[src/rtl/serial_word_comparator_pkg.sv]
// ---------------------------------------------------------------------------
// serial_word_comparator_pkg
//   Shared encodings for the serial word comparator:
//     - FSM state codes (SWC_IDLE / SWC_RUN / SWC_DONE)
//     - running verdict codes (V_EQ / V_GT / V_LT)
//   It also provides the helper that folds one digit's result into the
//   running verdict.
// ---------------------------------------------------------------------------
package serial_word_comparator_pkg;

  localparam logic [1:0] SWC_IDLE = 2'd0;
  localparam logic [1:0] SWC_RUN  = 2'd1;
  localparam logic [1:0] SWC_DONE = 2'd2;

  localparam logic [1:0] V_EQ = 2'd0;
  localparam logic [1:0] V_GT = 2'd1;
  localparam logic [1:0] V_LT = 2'd2;

  // Once a digit has decided the order, later digits cannot change it.
  // dig is the slice output packed as {gt, eq, lt}, which is one-hot.
  function automatic logic [1:0] merge_verdict(input logic [1:0] cur,
                                               input logic [2:0] dig);
    logic [1:0] res;
    res = cur;
    if (cur == V_EQ) begin
      case (dig)
        3'b100:  res = V_GT;
        3'b001:  res = V_LT;
        default: res = V_EQ;
      endcase
    end
    return res;
  endfunction

endpackage

[src/rtl/cmp2_slice.sv]
// ---------------------------------------------------------------------------
// cmp2_slice
//   Purely combinational magnitude compare of one 2-bit unsigned digit.
//   Ports:
//     a1, a0  in  digit of operand A (a1 = MSB)
//     b1, b0  in  digit of operand B (b1 = MSB)
//     gt      out {a1,a0} >  {b1,b0}
//     eq      out {a1,a0} == {b1,b0}
//     lt      out {a1,a0} <  {b1,b0}
//   Exactly one of gt/eq/lt is high.
// ---------------------------------------------------------------------------
module cmp2_slice (
  input  logic a1,
  input  logic a0,
  input  logic b1,
  input  logic b0,
  output logic gt,
  output logic eq,
  output logic lt
);

  logic hi_eq;

  assign hi_eq = ~(a1 ^ b1);
  assign gt    = (a1 & ~b1) | (hi_eq & a0 & ~b0);
  assign eq    = hi_eq & ~(a0 ^ b0);
  assign lt    = ~gt & ~eq;

endmodule

[src/rtl/serial_word_comparator.sv]
// ---------------------------------------------------------------------------
// serial_word_comparator
//   Multi-cycle unsigned magnitude comparator. The two operands are walked
//   MSB-first, one 2-bit digit per clock, through cmp2_slice. The first
//   non-equal digit fixes the verdict. Results are registered and held until
//   the next completion.
//
//   Parameters:
//     WIDTH  operand width (even, >= 2); N = WIDTH/2 digits
//
//   Ports:
//     clk    in   system clock, rising edge
//     rst    in   asynchronous active-high reset
//     start  in   request, sampled only in IDLE
//     a, b   in   operands, captured on the accepted start edge
//     busy   out  high while comparing (RUN)
//     done   out  one-cycle completion pulse (DONE)
//     gt     out  a >  b, held until next completion
//     eq     out  a == b, held until next completion
//     lt     out  a <  b, held until next completion
//
//   Build option:
//     SWC_EARLY_EXIT_EN  when defined, RUN ends on the first non-equal digit
//                        instead of always consuming all N digits.
// ---------------------------------------------------------------------------
module serial_word_comparator
  import serial_word_comparator_pkg::*;
#(
  parameter int WIDTH = 8
) (
  input  logic             clk,
  input  logic             rst,
  input  logic             start,
  input  logic [WIDTH-1:0] a,
  input  logic [WIDTH-1:0] b,
  output logic             busy,
  output logic             done,
  output logic             gt,
  output logic             eq,
  output logic             lt
);

  localparam int N  = WIDTH / 2;
  localparam int CW = $clog2(N + 1);

  logic [1:0]       state;
  logic [WIDTH-1:0] sa;
  logic [WIDTH-1:0] sb;
  logic [CW-1:0]    cnt;
  logic [1:0]       verdict;

  logic             dig_gt;
  logic             dig_eq;
  logic             dig_lt;
  logic [1:0]       nxt_verdict;
  logic             last_digit;

  // Only the current top digit of each shift register is ever examined.
  cmp2_slice u_slice (
    .a1 (sa[WIDTH-1]),
    .a0 (sa[WIDTH-2]),
    .b1 (sb[WIDTH-1]),
    .b0 (sb[WIDTH-2]),
    .gt (dig_gt),
    .eq (dig_eq),
    .lt (dig_lt)
  );

  always_comb begin
    nxt_verdict = merge_verdict(verdict, {dig_gt, dig_eq, dig_lt});
`ifdef SWC_EARLY_EXIT_EN
    // The verdict is still EQ on entry to every RUN cycle. A non-EQ result
    // here therefore means this digit is the first mismatch.
    last_digit  = (cnt == CW'(1)) || (nxt_verdict != V_EQ);
`else
    last_digit  = (cnt == CW'(1));
`endif
  end

  always_ff @(posedge clk or posedge rst) begin
    if (rst) begin
      state   <= SWC_IDLE;
      sa      <= '0;
      sb      <= '0;
      cnt     <= '0;
      verdict <= V_EQ;
      gt      <= 1'b0;
      eq      <= 1'b0;
      lt      <= 1'b0;
    end else begin
      case (state)
        SWC_IDLE: begin
          if (start) begin
            sa      <= a;
            sb      <= b;
            cnt     <= CW'(N);
            verdict <= V_EQ;
            state   <= SWC_RUN;
          end
        end
        SWC_RUN: begin
          sa      <= sa << 2;
          sb      <= sb << 2;
          cnt     <= cnt - CW'(1);
          verdict <= nxt_verdict;
          if (last_digit) begin
            state <= SWC_DONE;
            gt    <= (nxt_verdict == V_GT);
            eq    <= (nxt_verdict == V_EQ);
            lt    <= (nxt_verdict == V_LT);
          end
        end
        SWC_DONE: begin
          state <= SWC_IDLE;
        end
        default: begin
          state <= SWC_IDLE;
        end
      endcase
    end
  end

  assign busy = (state == SWC_RUN);
  assign done = (state == SWC_DONE);

endmodule
[config.mk]
export PLATFORM = asap7
export DESIGN_NAME = serial_word_comparator
export DESIGN_NICKNAME = d
export VERILOG_FILES = /design/src/rtl/serial_word_comparator_pkg.sv /design/src/rtl/cmp2_slice.sv /design/src/rtl/serial_word_comparator.sv
export SDC_FILE = /design/constraint.sdc
export NUM_CORES = 1
export LEC_CHECK = 0
export ABC_AREA = 1
export BUFFER_PORTS_ARGS = -buffer_cell BUFx2_ASAP7_75t_R
export CORE_MARGIN = 1.2
export CORE_UTILIZATION = 27
export CORNER = TC
export DETAILED_ROUTE_END_ITERATION = 7
export GPL_ROUTABILITY_DRIVEN = 0
export GPL_TIMING_DRIVEN = 1
export PLACE_DENSITY_LB_ADDON = 0.08
export SLEW_MARGIN = 0
export SYNTH_ARGS = -nofsm -noshare
export SYNTH_HDL_FRONTEND = slang
export SYNTH_SLANG_ARGS = --single-unit
export TNS_END_PERCENT = 5
[constraint.sdc]
# times in ps, capacitances in fF
create_clock -name clk -period 270 [get_ports clk]
set_input_delay 13.5 -clock clk [delete_from_list [all_inputs] [get_ports clk]]
set_output_delay 13.5 -clock clk [all_outputs]
set_load 0.5 [all_outputs]
# ---- Word-level counts from Yosys, hierarchy flattened
# Cells that the tools add are included.
dict set report totals {
  regBits 26
  latchBits 0
  mem_bits_rw 0
  mem_bits_ro 0
  inputBits 19
  output_inout_bits 5
  word_cells 52
  n_memories 0
}
dict set report classes {
  addsub 1
  multipliers 0
  div 0
  n_lt_le_gt_ge 0
  eq_ne 9
  shifts 0
  muxes 13
  n_bitwise 14
  n_reduce_logical 7
}
# operator n
set ops {}
lappend ops {{$pmux 8 s2} 2}
lappend ops {{$mux 8} 2}
lappend ops {{$pmux 2 s2} 3}
lappend ops {{$mux 2} 4}
lappend ops {{$eq 3x1->1 const B} 2}
lappend ops {{$logic_not 2->1} 3}
lappend ops {{$not 1->1} 6}
lappend ops {{$pmux 3 s2} 1}
lappend ops {{$reduce_and 2->1} 3}
lappend ops {{$and 1x1->1} 5}
lappend ops {{$eq 2x1->1 const B} 2}
lappend ops {{$eq 2x2->1 const B} 2}
lappend ops {{$eq 3x3->1 const B} 1}
lappend ops {{$mux 3} 1}
lappend ops {{$sub 3x1->3 const B} 1}
lappend ops {{$ne 2x1->1 const B} 1}
lappend ops {{$ne 2x2->1 const B} 1}
lappend ops {{$reduce_bool 2->1} 1}
lappend ops {{$xor 1x1->1} 2}
lappend ops {{$or 1x1->1} 1}

# ---- Longest topological paths before layout
# Gate-level depths: netlist of run 1.
dict set report depth {
  ltp_word 11
  ltp_mapped 7
  ltp_nobuf 6
}

# ---- Cells and area by module
# A second synthesis of run 1 with hierarchy kept.
dict set report unflattened {
  hier_cells 182
  area_unflattened_um2 23.328
}
# module instances cells_each area_each_um2 seq_area_each_um2
set modules_own_cells {}
lappend modules_own_cells {serial_word_comparator 1 167 21.841 9.856}
lappend modules_own_cells {cmp2_slice 1 15 1.487 0.000}

# ---- Least setup slack after synthesis of run 1
# Ideal clock, no wire load.
dict set report synth_path {
  kind {flip-flop to flip-flop}
  from {register state[1]}
  to {register sb[6]}
  setup_ps 28.6
  arrival_time_ps 194.8
  t_required_ps 241.4
  slack_ps 46.6
  stages_incl_launch_ff 8
  path_buffers 2
  period_less_slack_ps 223.4
  path_cell_list {DFFASRHQNx1 -> INVx5 -> NOR2x2 -> BUFx12f -> INVx11 -> BUFx12f -> AOI21x1 -> AOI22x1}
}
dict set report synth_via {
  elab_chain_cells 3
  word_cells_on_any_way 6
  cone_classes {eq/ne (2); mux (1); reduce/logical (3)}
}
# element line_no
set synth_rtl {}
lappend synth_rtl {{start: declaration} serial_word_comparator.sv:46} ;# logic [1:0] state;
lappend synth_rtl {{start signal: assignment} serial_word_comparator.sv:82} ;# state <= SWC_IDLE;
lappend synth_rtl {{start signal: assignment} serial_word_comparator.sv:98} ;# state <= SWC_RUN;
lappend synth_rtl {{start signal: assignment} serial_word_comparator.sv:107} ;# state <= SWC_DONE;
lappend synth_rtl {{$eq 2x1->1 (*)} --}
lappend synth_rtl {{net busy} serial_word_comparator.sv:36} ;# output logic busy,
lappend synth_rtl {{$reduce_bool 2->1 (no line)} --}
lappend synth_rtl {{$reduce_and 2->1 (no line)} --}
lappend synth_rtl {{end signal: assignment} serial_word_comparator.sv:103} ;# sb <= sb << 2;
lappend synth_rtl {{end: declaration} serial_word_comparator.sv:48} ;# logic [WIDTH-1:0] sb;
# Mark *: on every way through the listed nets, which the timed path passes. The rest lies on a longest branch.
# A chain may end at the register's enable or synchronous reset.

# ---- Final worst setup path of run 1
dict set report layout_path {
  from {register state[1]}
  to {output busy}
}
dict set report layout_via {
  elab_chain_cells 1
}
# element line_no
set layout_rtl {}
lappend layout_rtl {{$eq 2x1->1} serial_word_comparator.sv:123} ;# assign busy = (state == SWC_RUN);
lappend layout_rtl {{end: declaration} serial_word_comparator.sv:36}
# Every way passes these cells.

==> summary.txt, run 1 <==
Starting Density: 28.0%
Required @ worst endpoint: 257 ps
Unrepaired setup endpoints after global routing: false
#FFs+latches synth: 26
Final std cells w/o fill: 287
Power Density: 23100 mW/mm2
Setup-failing EPs final: 0
Clock slew at reported path FFs: 49 ps
Congestion Overflow GR: 0
Status: finished clean
Bufs on Longest Clock Path: 2
P&R area growth vs syn: 31.8%
Crit Path Max Fanout: 7
Setup crit start kind: flip-flop
NumNets Final: 243
Htree depth: 1
Worst Setup End Kind: primary output
Pin count of the biggest net entering global routing: 18
Final setup TNS: 0 ps
Detail Route M3 WL: 211 um
DR vias: 1508
Mapped Area: 21.4 um2
M2 wire length: 173 um
Crit path arrival time: 243 ps
Slowest cell on the critical path: DFFASRHQNx1
Port Buf Inserts: 23
Min Tclk post-route: 256 ps
Relative slew slack: 67.4%
Hold WC Path Type: primary input to flip-flop
M4 routed WL: 26 um
Die H: 11.3 um
First DRT Iteration DRCs: 25
Dpl hpwl: 323 um
# DRC: 0
Slew @ Worst Pin: 104 ps
Placed insts: 247
Row Count: 32
Clock tree from TritonCTS: done
Clock insertion delay at the later pin of the skew report: 53 ps
Yosys warnings: 1
Die area: 128 um2
Global-route wire length before repair: 716 um
Fin crit share: 95.0%
Static Leak: 0.0177 uW
Avg Cell Area, Syn: 0.157 um2
DRT Wirelength: 422 um
Post-route ant nets: 0
Achievable frequency: 3.90 GHz
Fraction of the yosys area taken by sequential cells: 46.1%
IR drop worst, VDD: 4140 uV
Crit path largest cell delay: 88 ps
Vias in the first global route: 1593
Share of cells above drive strength 1: 36.3%
CTS Root Cell: BUFx2
Wire per inst: 1.47 um
Cts bufs inserted: 3
CORE AREA: 76.5 um2
Number of distinct library cells after synthesis: 25
Final number of hold-violating endpoints: 0
R2R depth: 5
Vias per cell: 5.25
Clock sink total: 26
Total track usage: 4.39%
Die width: 11.3 um
CP cell instances: INVx5, NOR2x2, BUFx3, BUFx2
CP Class: flip-flop to primary output
Drt pass-1 iters: 2
Final Skew: 7.01 ps
Cells after synthesis: 136
Worst Hold Depth: 3
Boundary Pins: 24
Max-cap violations: 0
Final Max Slew Viols: 0
Post-CTS sizing: 0
# diodes: 0
final cells by class:
cell class | count | area [um2]
timing repair buffer | 65 | 4.97
fill | 388 | 48.3
multi-input combinational | 79 | 8.72
tap | 64 | 1.87
inverter | 23 | 1.25
clock buffer | 4 | 0.394
sequential | 26 | 9.86
tie | 26 | 1.14
cells in the mapped netlist, drive strengths merged:
master,instances,area share (%)
AND2,2,0.82
AND3,5,2.0
AO21,7,2.9
AO22,4,2.5
AOI21,16,8.7
AOI22,12,8.2
BUF,7,7.1
DFFASRHQN,26,46
INV,23,5.9
NAND2,12,5.2
NOR2,5,2.6
OA21,3,1.4
OAI21,6,3.3
OAI22,1,0.68
OR3,6,2.5
TIEHI,1,0.20
cell families (layout without fill, tap and decap cells):
| kind of cell | Yosys count | in the layout | share of synthesized area [%] |
|---|---|---|---|
| AOI/OAI and AO/OA | 49 | 49 | 27.7 |
| buffers and inverters | 30 | 92 | 13.0 |
| DFF | 26 | 26 | 46.1 |
| other | 1 | 26 | 0.204 |
| and+or+nand+nor | 30 | 30 | 13.1 |
metrics by stage:
step                cell area [um2]  power [uW]  hold WS [ps]  setup WS [ps]  utilization (%)
finish                         28.2         652          1.94           13.5             36.9
global route                   28.2         685          3.88           7.29             36.9
CTS                            28.0         654          5.94           2.90             36.6
detailed placement             25.2         589          37.2           22.8             32.9
global placement               25.2         587          36.9           27.1             32.9
floorplan                      22.5         579          20.2           46.6                -
power breakdown:
part	internal [uW]	leakage (uW)	switching [uW]
logic	155	0.0129	207
clock network	24.0	0.000443	35.5
registers	184	0.00441	46.7
flip-flops by register name (all words and copies together), names as in the netlist:
register / count
sa: 8
sb: 8
cnt: 3
state: 2
verdict: 2
eq: 1
gt: 1
lt: 1
routing by layer:
metal | GRT usage [%] | part of all wire [%] | vias up
M1 | - | - | 601
M2 | 9.31 | 41 | 857
M3 | 9.17 | 50 | 40
M4 | 1.67 | 6.2 | 10
M5 | 1.13 | 2.6 | 0
M6 | 0 | 0 | 0
M7 | 0 | 0 | -
worst max-delay path: cells and delay by family (launching register included):
kind                   cells  cell delay (ps)
flip-flops                 1               88
buffers and inverters      3               75
AND/OR/NAND/NOR            1               26
final timing paths:
path | start | to | slack (ps)
min in group asynchronous | rst | lt$_DFFE_PP0P_ | 7
worst max-delay path | state[1]$_DFFE_PP0P_ | busy | 14
worst min-delay path | start | cnt[0]$_DFFE_PP0P_ | 2
worst min register to register | sb[5]$_DFFE_PP0P_ | sb[5]$_DFFE_PP0P_ | 56
max in group asynchronous | rst | sa[6]$_DFFE_PP0P_ | 176
worst max register to register | state[1]$_DFFE_PP0P_ | lt$_DFFE_PP0P_ | 34
cells in the final DEF (no fill, tap or decap), drive strengths merged:
cell       Yosys  layout
BUF            7      69
DFFASRHQN     26      26
TIEHI          1      26
INV           23      23
AOI21         16      16
AOI22         12      12
NAND2         12      12
AO21           7       7
OAI21          6       6
OR3            6       6
AND3           5       5
NOR2           5       5
AO22           4       4
OA21           3       3
AND2           2       2
OAI22          1       1
repair_timing:
action / 4_1_cts / 5_1_grt
setup buffers: 0 / 2
hold endpoints to repair: 27 / 0
endpoints found under the setup margin: 0 / 1
hold buffers: 34 / 0
Note: power is estimated with default switching activity, not from simulation.
==> run 2: changes to the inputs <==
CORE_MARGIN = unset   (was 1.2)
HOLD_SLACK_MARGIN = 3.0   (was unset)
==> summary.txt, run 2 (synthesis results as in run 1) <==
Most frequent cells in the layout: BUFx2, DFFASRHQNx1, TIEHIx1
Setup-failing EPs final: 0
Final setup TNS: 0 ps
Clock sink total: 26
Vias in the first global route: 1483
Share of cells above drive strength 1: 36.0%
Drt pass-1 iters: 2
Fill count: 405
Pin count of the biggest net entering global routing: 18
Multi-input gate area: 8.72 um2
Final hold slack: 6.22 ps
Hold WC Path Type: primary input to flip-flop
Post-route ant nets: 0
M4 routed WL: 22 um
Status: finished clean
Final Skew: 4.64 ps
IR drop worst, VDD: 4650 uV
Min Tclk post-route: 253 ps
DP Area: 25.0 um2
Pwr Total: 646 uW
Port Buf Inserts: 23
Top sig layer: M5
Final std cells w/o fill: 286
Final number of hold-violating endpoints: 0
Commonest non-fill, non-tap cell in the layout: BUFx2
Wire per inst: 1.48 um
Starting Density: 28.0%
Placed insts: 247
Htree depth: 1
Worst Setup End Kind: primary output
Crit path arrival time: 239 ps
Clock insertion delay at the later pin of the skew report: 52 ps
Bufs on Longest Clock Path: 2
CORE AREA: 76.5 um2
Static Leak: 0.0172 uW
Reg area: 9.86 um2
Total track usage: 4.60%
Dpl hpwl: 333 um
Die H: 10.9 um
Clock tree from TritonCTS: done
Unrepaired setup endpoints after global routing: false
Final Max Slew Viols: 0
Required @ worst endpoint: 257 ps
Post-CTS sizing: 0
Boundary Pins: 24
CP Class: flip-flop to primary output
NumNets Final: 242
Relative slew slack: 58.6%
Achievable frequency: 3.96 GHz
Design Area, Final: 28.0 um2
# DRC: 0
Global-route wire length before repair: 699 um
DR vias: 1515
DRT Wirelength: 423 um
# diodes: 0
Biggest regs: sa: 8 flops, sb: 8 flops, cnt: 3 flops
Setup crit start kind: flip-flop
Detail Route M3 WL: 220 um
Row Count: 32
Fin crit share: 93.6%
Vias per cell: 5.30
Max-cap violations: 0
P&R area growth vs syn: 30.8%
M2 wire length: 169 um
Crit Path Max Fanout: 7
Cts bufs inserted: 3
Die area: 119 um2
CTS Root Cell: BUFx2
Congestion Overflow GR: 0
Power Density: 23100 mW/mm2
Die width: 10.9 um
Slew @ Worst Pin: 133 ps
Clock slew at reported path FFs: 46 ps
First DRT Iteration DRCs: 34
[run 2: changes by cell type in the layout (fill, tap and decap cells not counted)]
cell    before  now
BUFx2       60   61
BUFx6f       2    0
[run 2: final timing paths]
path                                       from                 end  slack, ps  cells past startpoint
max reg2reg                state[1]$_DFFE_PP0P_   sa[6]$_DFFE_PP0P_         30                      6
max                        state[1]$_DFFE_PP0P_                busy         17                      4
min in group asynchronous                   rst      gt$_DFFE_PP0P_         17                      4
min reg2reg                   sb[4]$_DFFE_PP0P_   sb[4]$_DFFE_PP0P_         56                      1
min                                        a[0]   sa[0]$_DFFE_PP0P_          6                      4
max in group asynchronous                   rst  cnt[1]$_DFFE_PP0P_        167                      5
[run 2: area by class of cell]
class,instances,area share (%)
tie,26,4.06
multi-input combinational,79,31.2
inverter,23,4.48
clock buffer,4,1.41
sequential,26,35.2
tap,64,6.67
timing repair buffer,64,17.0
[run 2: metal layers]
layer / global-route usage, % / vias up
M2: 9.60 / 846
M6: 0 / 0
M7: 0 / -
M3: 9.83 / 57
M1: - / 599
M5: 1.35 / 0
M4: 1.44 / 13
[run 2: critical path: stages, from the launching register on]
cell         delay, ps
DFFASRHQNx1         95
INVx5               23
NOR2x2              15
BUFx3               30
BUFx2               23
[run 2: stage by stage]
| stage | util (%) | worst slack (ps) |
|---|---|---|
| CTS | 36.6 | 15.2 |
| detailed placement | 32.7 | 33.9 |
| finish | 36.6 | 17.2 |
| floorplan | - | 46.6 |
| global route | 36.6 | 7.16 |
| global placement | 32.7 | 36.9 |
[run 2: timing repair]
item | CTS | global route
setup buffers | 0 | 0
hold buffers | 35 | 0
hold endpoints to repair | 30 | 0
endpoints found under the setup margin | 0 | 0
[run 2: power breakdown]
group	switching (uW)	total (uW)	internal, uW
Combinational	206	354	149
Sequential	48.2	232	184
Clock	35.4	59.4	24.0
